--- config.mk ---
export PLATFORM = asap7
export DESIGN_NAME = fetch_unit
export DESIGN_NICKNAME = d
export VERILOG_FILES = /design/src/rtl/iitb_risc_pkg.sv /design/src/rtl/next_pc_sel.sv /design/src/rtl/fetch_unit.sv
export SDC_FILE = /design/constraint.sdc
export NUM_CORES = 1
export LEC_CHECK = 0
export BUFFER_PORTS_ARGS = -buffer_cell BUFx2_ASAP7_75t_R
export CAP_MARGIN = 25
export CORE_ASPECT_RATIO = 0.75
export CORE_MARGIN = 1
export CORE_UTILIZATION = 40
export CORNER = BC
export DETAILED_ROUTE_END_ITERATION = 6
export PLACE_DENSITY_LB_ADDON = 0.3
export SLEW_MARGIN = 20
export SYNTH_ARGS = -nofsm -noshare
export SYNTH_HDL_FRONTEND = slang
export SYNTH_SLANG_ARGS = --single-unit
--- constraint.sdc ---
# times in ps, capacitances in fF
create_clock -name clk -period 240 [get_ports clk]
set_input_delay 36 -clock clk [delete_from_list [all_inputs] [get_ports clk]]
set_output_delay 36 -clock clk [all_outputs]
set_load 2 [all_outputs]
--- src/rtl/iitb_risc_pkg.sv ---
// Shared definitions for the IITB-RISC core: word width, opcode map and
// the instruction-fetch FSM state type.
package iitb_risc_pkg;

    localparam int WORD_W = 16;
    typedef logic [WORD_W-1:0] word_t;

    localparam logic [3:0] OPC_ADI  = 4'b0000;
    localparam logic [3:0] OPC_ADD  = 4'b0001;
    localparam logic [3:0] OPC_NAND = 4'b0010;
    localparam logic [3:0] OPC_LLI  = 4'b0011;
    localparam logic [3:0] OPC_LW   = 4'b0100;
    localparam logic [3:0] OPC_SW   = 4'b0101;
    localparam logic [3:0] OPC_LM   = 4'b0110;
    // Unused encoding: the controller treats it as a bubble with no side effects.
    localparam logic [3:0] OPC_NOP  = 4'b0111;
    localparam logic [3:0] OPC_BEQ  = 4'b1000;
    localparam logic [3:0] OPC_BLT  = 4'b1001;
    localparam logic [3:0] OPC_BLE  = 4'b1010;
    localparam logic [3:0] OPC_JAL  = 4'b1100;
    localparam logic [3:0] OPC_JLR  = 4'b1101;
    localparam logic [3:0] OPC_JRI  = 4'b1111;

    typedef enum logic {
        S_FETCH = 1'b0,
        S_ISSUE = 1'b1
    } fetch_state_e;

    function automatic word_t sext9(input logic [8:0] imm);
        return {{(WORD_W-9){imm[8]}}, imm};
    endfunction

    function automatic word_t sext6(input logic [5:0] imm);
        return {{(WORD_W-6){imm[5]}}, imm};
    endfunction

endpackage

--- src/rtl/next_pc_sel.sv ---
// Combinational next-PC target selection; all arithmetic wraps modulo 2^16.
module next_pc_sel
    import iitb_risc_pkg::*;
(
    input  logic [15:0] pc,
    input  logic [8:0]  imm9,
    input  logic [15:0] rf_ra_data,
    input  logic [15:0] rf_rb_data,
    input  logic        jump_jlr,
    input  logic        jump_jri,
    input  logic        jump_jal,
    input  logic        branch_taken,
    output logic [15:0] next_pc
);

    always_comb begin
        next_pc = pc + 16'd1;
        if (jump_jlr) begin
            next_pc = rf_rb_data;
        end else if (jump_jri) begin
            next_pc = rf_ra_data + sext9(imm9);
        end else if (jump_jal) begin
            next_pc = pc + sext9(imm9);
        end else if (branch_taken) begin
            // BEQ offset lives in the low six bits of the same immediate field.
            next_pc = pc + sext6(imm9[5:0]);
        end
    end

endmodule

--- src/rtl/fetch_unit.sv ---
// Instruction fetch unit: fetches one word, holds it until the execute stage
// acknowledges it, then advances the PC.
module fetch_unit
    import iitb_risc_pkg::*;
#(
    parameter logic [15:0] RESET_PC = 16'h0000
) (
    input  logic        clk,
    input  logic        rst_n,
    input  logic        pc_en,
    input  logic        branch_beq,
    input  logic        jump_jal,
    input  logic        jump_jlr,
    input  logic        jump_jri,
    input  logic        beq_equal,
    input  logic [15:0] rf_ra_data,
    input  logic [15:0] rf_rb_data,
    input  logic        instr_ack,
    output logic        imem_req,
    output logic [15:0] imem_addr,
    input  logic        imem_ready,
    input  logic [15:0] imem_rdata,
    output logic [15:0] instr,
    output logic        instr_valid,
    output logic [3:0]  opcode,
    output logic [15:0] pc,
    output logic [15:0] pc_plus1,
    output logic [15:0] retired_count
);

    fetch_state_e state_q;
    logic [15:0]  pc_q;
    logic [15:0]  pc_d;
    logic [15:0]  instr_q;
    logic [15:0]  retired_q;

    next_pc_sel u_next_pc_sel (
        .pc           (pc_q),
        .imm9         (instr_q[8:0]),
        .rf_ra_data   (rf_ra_data),
        .rf_rb_data   (rf_rb_data),
        .jump_jlr     (jump_jlr),
        .jump_jri     (jump_jri),
        .jump_jal     (jump_jal),
        .branch_taken (branch_beq & beq_equal),
        .next_pc      (pc_d)
    );

    always_ff @(posedge clk or negedge rst_n) begin
        if (!rst_n) begin
            state_q   <= S_FETCH;
            pc_q      <= RESET_PC;
            instr_q   <= 16'h0000;
            retired_q <= 16'h0000;
        end else begin
            case (state_q)
                S_FETCH: begin
                    if (imem_ready) begin
                        instr_q <= imem_rdata;
                        state_q <= S_ISSUE;
                    end
                end
                S_ISSUE: begin
                    if (instr_ack) begin
                        state_q   <= S_FETCH;
                        retired_q <= retired_q + 16'd1;
                        // pc_en=0 keeps the PC, so the same word is fetched again.
                        if (pc_en) begin
                            pc_q <= pc_d;
                        end
                    end
                end
                default: begin
                    state_q <= S_FETCH;
                end
            endcase
        end
    end

    // State resets to S_FETCH, so the request is also gated by rst_n to keep
    // the memory port quiet while reset is held.
    assign imem_req      = rst_n & (state_q == S_FETCH);
    assign imem_addr     = pc_q;
    assign instr         = instr_q;
    assign instr_valid   = (state_q == S_ISSUE);
    assign opcode        = instr_valid ? instr_q[15:12] : OPC_NOP;
    assign pc            = pc_q;
    assign pc_plus1      = pc_q + 16'd1;
    assign retired_count = retired_q;

endmodule

==> results.toml, run 1 <==
[detailed_routing]
dr_wl_m3_um = 1070
drt_wl_cell_um = 2.22
vias = 8345
detailedRoute.firstPassIterationCount = 4
m2_wirelength_um = 1060
m4_routed_wirelength_um = 309
post-route-drc-count = 0
drt-total-wl_um = 2530
antenna_left = 0
drtIter0Drc = 189
vias_per_cell = 7.35

[timing]
slew_viol_final = 0
finalWorstSetupSlack_ps = -56.5
final-setup-viol-count = 29
final.min_clock_period_ps = 297
tightest_slew_ps = 152
slew_headroom_pct = 52.6
fin_worst_skew_ps = 3.28
rsz0062_at_grt = "yes"
clock.fmax_ghz = 3.37
post-route-period-util_pct = 124
hold_viol = 0

[clocking]
tritoncts_num_sinks = 49
path_clk_slew_ps = 24
cts_tree = "done"
max-clock-path-buffers = 2
worst_skew_pair_latency_ps = 46
cts_root_buffer = "BUFx4_ASAP7_75t_R"
cts.htree.levels = 2
number_of_buffers_created_by_cts = 5
ctsHoldBuffers = 0

[floorplan]
io-pin-count = 144
initial_utilization_pct = 41.1
design.die.area_sq_um = 290
floorplan.rows = 47
floorplan.die.height_um = 15.0
dieWidth_um = 19.3
core-area_sq_um = 219

[power_and_ir_drop]
share_seq_of_total_power_pct = 16.1
pwrdens_nw_per_um2 = 26700
ir_drop_mv = 5.94
intPower_w = 0.00187
power.static_leakage_nw = 78.6
p_sw_share_pct = 40.8
combinational_cell_fraction_of_total_power_pct = 78.4
power.net_switching_w = 0.00129
pwr-share-clk_pct = 5.5
post_layout_total_power_w = 0.00315

[critical_path]
critPathRequiredTime_ps = 204
timing.critical_path.from_type = "flip-flop"
cp_cell_sequence = "BUFx3 -> OR4x2 -> OR3x2 -> OR3x2 -> BUFx6f -> NOR2x2 -> XNOR2x2 -> BUFx3"
critical_path.startpoint = "imem_addr[0]"
critical-path-max-stage-delay_ps = 46
r2r_setup_slack_ps = -53
worst-path-max-fanout = 4
reg2regPathDepth = 11
endpoint = "pc_plus1[13]"
worstSetupEndpointType = "output port"
criticalPathCategory = "reg -> out"
r2r_start = "imem_addr[0]"
cp_data_arrival_time_ps = 261
timing.critical_path.slowest_stage_cell = "DFFASRHQNx1_ASAP7_75t_R"
end_of_the_worst_register_to_register_path = "imem_addr[9]"

[hold_path]
holdCritPathClass = "in -> reg"
hold_path_startpoint = "imem_rdata[15]"

[status]
run_status = "complete, but fails checks"
violations = "negative setup slack"

[final_layout]
syn_to_final_growth_pct = 30.9
ratio_of_cells_with_drive_above_1_in_the_final_layout_pct = 56.7
antenna-diode-count = 0
non_filler_instance_count_after_layout = 1136
finalNetCount = 1101

[logic_synthesis]
synth_flop_cell = "DFFASRHQNx1_ASAP7_75t_R"
synth_warnings = 1
post_synth_most_frequent_cells = "INVx1_ASAP7_75t_R (73), AO21x1_ASAP7_75t_R (62), XNOR2x2_ASAP7_75t_R (61)"
yosysMostFrequentCell = "INVx1_ASAP7_75t_R"
area_of_the_mapped_netlist_sq_um = 90.1
post_synth_main_area_contributors = "DFFASRHQNx1_ASAP7_75t_R (21%), XNOR2x2_ASAP7_75t_R (11%), AO21x1_ASAP7_75t_R (6.0%)"
synth_async_sr_flop_share_pct = 100
synthesis.instances = 743
post_synth.cell_area_avg_sq_um = 0.121
yosysSeqAreaShare_pct = 20.6
synth.top_cell.area_share_pct = 20.6
yosys.cell_types.count = 46
synth.ff_latch_count = 49
synth_largest_area_cell = "DFFASRHQNx1_ASAP7_75t_R"

[placed_design]
port_bufs = 143
place.gp.congestion = 0.593
hpwl_um = 2050
post-place-cells = 1106

[grt]
grt_max_degree = 50
first_global_vias = 7273
grt_first_pass_wirelength_um = 3810
grt.overflow.total = 0
gr-usage-all-layers_pct = 10.4

[job]
maxCapViolations = 0
[critical path: cells and delay by family (launching register included)]
kind | cells | cell delay [ps]
and+or+nand+nor | 4 | 96
buffers and inverters | 3 | 45
xor gates and xnor gates | 1 | 24
DFF | 1 | 46
[power by group through the flow]
stage | Sequential [W] | Combinational, W | Clock [W]
final | 0.000507 | 0.00247 | 0.000174
after detailed placement | 0.000520 | 0.00236 | 0
after floorplan | 0.000489 | 0.00172 | 0
after CTS | 0.000506 | 0.00244 | 0.000176
after global routing | 0.000514 | 0.00256 | 0.000185
after global placement | 0.000518 | 0.00235 | 0
[metrics by stage]
stage | setup TNS [ps] | setup slack, ps | hold slack (ps) | instance area (sq um) | utilization [%]
global placement | -360 | -32.0 | 42.1 | 114 | 52.0
floorplan | -355 | -49.6 | 19.1 | 92.3 | -
CTS | -864 | -55.2 | 8.21 | 117 | 53.4
finish | -1016 | -56.5 | 8.85 | 118 | 53.8
detailed placement | -390 | -34.6 | 42.7 | 114 | 52.0
global route | -1165 | -61.5 | 6.45 | 118 | 53.8
[timing repair]
| action | in CTS | in global routing |
|---|---|---|
| pin swaps | 39 | 49 |
| resized for setup | 31 | 13 |
| endpoints found under the setup margin | 27 | 29 |
| setup buffers | 16 | 13 |
| endpoints found under the hold margin | 0 | 0 |
[sequential cells by signal, indices dropped and copies added, names as in the netlist]
name / flops
imem_addr: 16
instr: 16
instr_valid: 1
retired_count: 16
[cells by family (layout without fill, tap and decap cells)]
logic type	Yosys count	after routing	synth area share, %
and+or+nand+nor	258	258	26.8
adders and majority gates	7	7	1.18
other	1	49	0.0485
buffers and inverters	141	392	9.40
xor gates and xnor gates	81	81	14.4
DFF	49	49	20.6
AOI/OAI and AO/OA	206	206	27.5
[cell usage in the layout (no fill, tap or decap), drive strengths merged, types with 15 or more instances in the layout]
master | netlist | final
OR2 | 34 | 34
OAI21 | 15 | 15
NAND2 | 35 | 35
DFFASRHQN | 49 | 49
AND2 | 46 | 46
NOR2 | 18 | 18
INV | 73 | 76
XOR2 | 20 | 20
OR4 | 17 | 17
XNOR2 | 61 | 61
OA211 | 31 | 31
AND3 | 34 | 34
OR3 | 38 | 38
AO21 | 63 | 63
OA21 | 35 | 35
TIEHI | 1 | 49
BUF | 68 | 316
[layout make-up]
cell class                      count  area [sq um]
Tie cell                           49          2.14
Clock inverter                      3         0.248
Sequential cell                    49          18.6
Fill cell                        1216           101
Multi-Input combinational cell    552          63.4
Timing Repair Buffer              311          27.1
Inverter                           73          3.24
Clock buffer                        5         0.510
Tap cell                           94          2.74
[routing by layer]
layer  vias up  track usage, %  part of all wire, %
M1        3124               -                    -
M2        4539            27.7                   42
M3         602            18.0                   42
M4          80            2.94                   12
M5           0            2.15                  3.2
M6           0               0                    0
M7           -               0                    0
[worst min path at each step]
stage	endpoint	cells after the start	slack, ps
floorplan	imem_addr[0]	0	19
global placement	retired_count[14]	1	42
detailed placement	retired_count[14]	1	43
CTS	instr[15]	3	8
global route	instr[15]	3	6
finish	instr[15]	3	9
No activity file was read; power rests on OpenSTA's default activity.
==> run 2, diff against run 1 <==
--- a/config.mk
+++ b/config.mk
@@ -11,7 +11,9 @@
 export CORE_MARGIN = 1
 export CORE_UTILIZATION = 40
 export CORNER = BC
+export CTS_BUF_LIST = BUFx4_ASAP7_75t_R BUFx8_ASAP7_75t_R
 export DETAILED_ROUTE_END_ITERATION = 6
+export GPL_TIMING_DRIVEN = 0
 export PLACE_DENSITY_LB_ADDON = 0.3
 export SLEW_MARGIN = 20
 export SYNTH_ARGS = -nofsm -noshare
==> constraint.sdc (replaced) <==
# times in ps, capacitances in fF
create_clock -name clk -period 323 [get_ports clk]
set_input_delay 48.45 -clock clk [delete_from_list [all_inputs] [get_ports clk]]
set_output_delay 48.45 -clock clk [all_outputs]
set_load 2 [all_outputs]
==> run 2 against run 1 <==
Effect of this change:
- the flow now finishes without violations
- combinational power decreased by 35%
- count of clock-buffer cells in the layout unchanged
- via count decreased by 5.0%
- critical path depth increased by 4
- total power decreased by 33%
- worst setup slack improved by 63 ps
- sequential power decreased by 28%
- first-iteration DRC count decreased by 1.1%
- global-route usage decreased by 0.18 points
- largest power group unchanged
- design area decreased by 9.1%
==> results.toml, run 2 (synthesized netlist as in run 1, its figures left out) <==
[clocking]
cts_root_buffer = "BUFx4_ASAP7_75t_R"
worst_skew_pair_latency_ps = 46
cts_tree = "done"
ctsHoldBuffers = 0
max-clock-path-buffers = 2
path_clk_slew_ps = 24
tritoncts_num_sinks = 49
cts.htree.levels = 2
number_of_buffers_created_by_cts = 5

[detailed_routing]
vias = 7930
drt-total-wl_um = 2480
antenna_left = 0
drtIter0Drc = 187
vias_per_cell = 7.59
post-route-drc-count = 0
drt_wl_cell_um = 2.37
detailedRoute.firstPassIterationCount = 6

[timing]
slew_viol_final = 0
post-route-period-util_pct = 98.1
final-setup-viol-count = 0
fin_worst_skew_ps = 3.84
final.setup.tns_ps = 0
clock.fmax_ghz = 3.16
hold_viol = 0
tightest_slew_ps = 217
final.min_clock_period_ps = 317
slew_headroom_pct = 32.2
rsz0062_at_grt = "no"

[grt]
grt.overflow.total = 0
grt_use_m2_pct = 25.5
grt_first_pass_wirelength_um = 3730
first_global_vias = 6976
globalRoutem4Util_pct = 3.82
grt.m3_usage_pct = 18.3
gr-usage-all-layers_pct = 10.2
grt_max_degree = 51
globalRoute.busiestLayer = "M2"

[power_and_ir_drop]
share_seq_of_total_power_pct = 17.3
intPower_w = 0.00118
combinational_cell_fraction_of_total_power_pct = 76.4
pwrdens_nw_per_um2 = 19600
pwr-share-clk_pct = 6.3
ir_drop_mv = 3.78
power.net_switching_w = 0.000920
p_sw_share_pct = 43.8
power.static_leakage_nw = 66.0

[critical_path]
r2r_start = "imem_addr[0]"
reg2regPathDepth = 12
r2r_setup_slack_ps = 6
worstSetupEndpointType = "flip-flop"
end_of_the_worst_register_to_register_path = "imem_addr[12]"
worst-path-max-fanout = 5
criticalPathCategory = "reg -> reg"
critPathRequiredTime_ps = 356
cp_data_arrival_time_ps = 350
timing.critical_path.from_type = "flip-flop"

[final_layout]
non_filler_instance_count_after_layout = 1045
syn_to_final_growth_pct = 19.0
layout.cells.most_common_list = "BUFx2_ASAP7_75t_R (200), INVx1_ASAP7_75t_R (73), AO21x1_ASAP7_75t_R (62)"
finalNetCount = 1010
fillers = 1268
ratio_of_cells_with_drive_above_1_in_the_final_layout_pct = 51.8
antenna-diode-count = 0
layout.core_utilization_pct = 48.9
layout_commonest_cell = "BUFx2_ASAP7_75t_R"

[floorplan]
core-area_sq_um = 219
design.die.area_sq_um = 290
floorplan.rows = 47
initial_utilization_pct = 41.1
io-pin-count = 144
floorplan.die.height_um = 15.0
dieWidth_um = 19.3

[job]
maxCapViolations = 0

[hold_path]
hold_path_startpoint = "imem_rdata[14]"
hold-path-cell-count = 3
timing.hold.worst_endpoint = "instr[14]"
holdCritPathClass = "in -> reg"

[placed_design]
place.gp.congestion = 0.596
hpwl_um = 1990
port_bufs = 140
post-place-cells = 1025

[status]
run_status = "complete, no violations"
## run 2: worst max path at each step
stage                 start       endpoint  slack (ps)  cells past startpoint
3_5_place_dp   imem_addr[0]  imem_addr[12]          24                     11
3_3_place_gp   imem_addr[0]  imem_addr[12]          23                     11
2_1_floorplan  imem_addr[0]  imem_addr[12]          33                     11
4_1_cts        imem_addr[0]   pc_plus1[13]           2                      8
5_1_grt        imem_addr[3]   pc_plus1[13]         0.5                      8
6_report       imem_addr[0]  imem_addr[12]           6                     12
## run 2: final cells by class
type	count	area, sq um	area share [%]
clock buffers	5	0.510	0.476
multi-input cells	552	63.0	58.7
flip-flops and latches	49	18.6	17.3
inverters	73	3.19	2.98
plain buffers	68	5.28	4.92
well taps	94	2.74	2.56
tie cells	49	2.14	2.00
repair buffers	152	11.3	10.5
clock inverters	3	0.496	0.462
## run 2: what timing repair did
action                     4_1_cts  5_1_grt
pin swaps                        1        2
setup endpoints to repair        1        1
gates resized for setup          0        0
setup buffers                    3        9
## run 2: metal layers
layer	part of all wire, %	vias up	routed length (um)
M6	0	0	0
M4	13	102	329
M2	40	4278	984
M7	0	-	0
M3	44	607	1080
M1	-	2943	-
M5	3.1	0	77
## run 2: power by group through the flow
stage | Combinational, W | Clock, W | Sequential [W]
4_1_cts | 0.00158 | 0.000135 | 0.000363
3_5_place_dp | 0.00157 | 0 | 0.000372
3_3_place_gp | 0.00157 | 0 | 0.000371
2_1_floorplan | 0.00128 | 0 | 0.000363
5_1_grt | 0.00166 | 0.000142 | 0.000368
6_report | 0.00160 | 0.000133 | 0.000363
## run 2: worst max-delay path: stages, from the launching register on
cell and delay, ps:
DFFASRHQNx1_ASAP7_75t_R 46, BUFx3_ASAP7_75t_R 19, BUFx6f_ASAP7_75t_R 14, OR2x2_ASAP7_75t_R 17, FAx1_ASAP7_75t_R 21, INVx1_ASAP7_75t_R 12, MAJx2_ASAP7_75t_R 25, MAJx2_ASAP7_75t_R 26
OA211x2_ASAP7_75t_R 31, NAND2x1_ASAP7_75t_R 13, AND5x1_ASAP7_75t_R 33, OA31x2_ASAP7_75t_R 24, OA211x2_ASAP7_75t_R 20
## run 2: metrics by stage
stage / power [W] / cell area, sq um / setup WS, ps / hold slack (ps)
2_1_floorplan: 0.00164 / 92.2 / 32.9 / 31.5
3_3_place_gp: 0.00194 / 105 / 22.8 / 42.2
3_5_place_dp: 0.00194 / 105 / 23.7 / 42.9
4_1_cts: 0.00208 / 106 / 1.60 / 20.7
5_1_grt: 0.00217 / 107 / 0.523 / 20.1
6_report: 0.00210 / 107 / 6.09 / 22.0
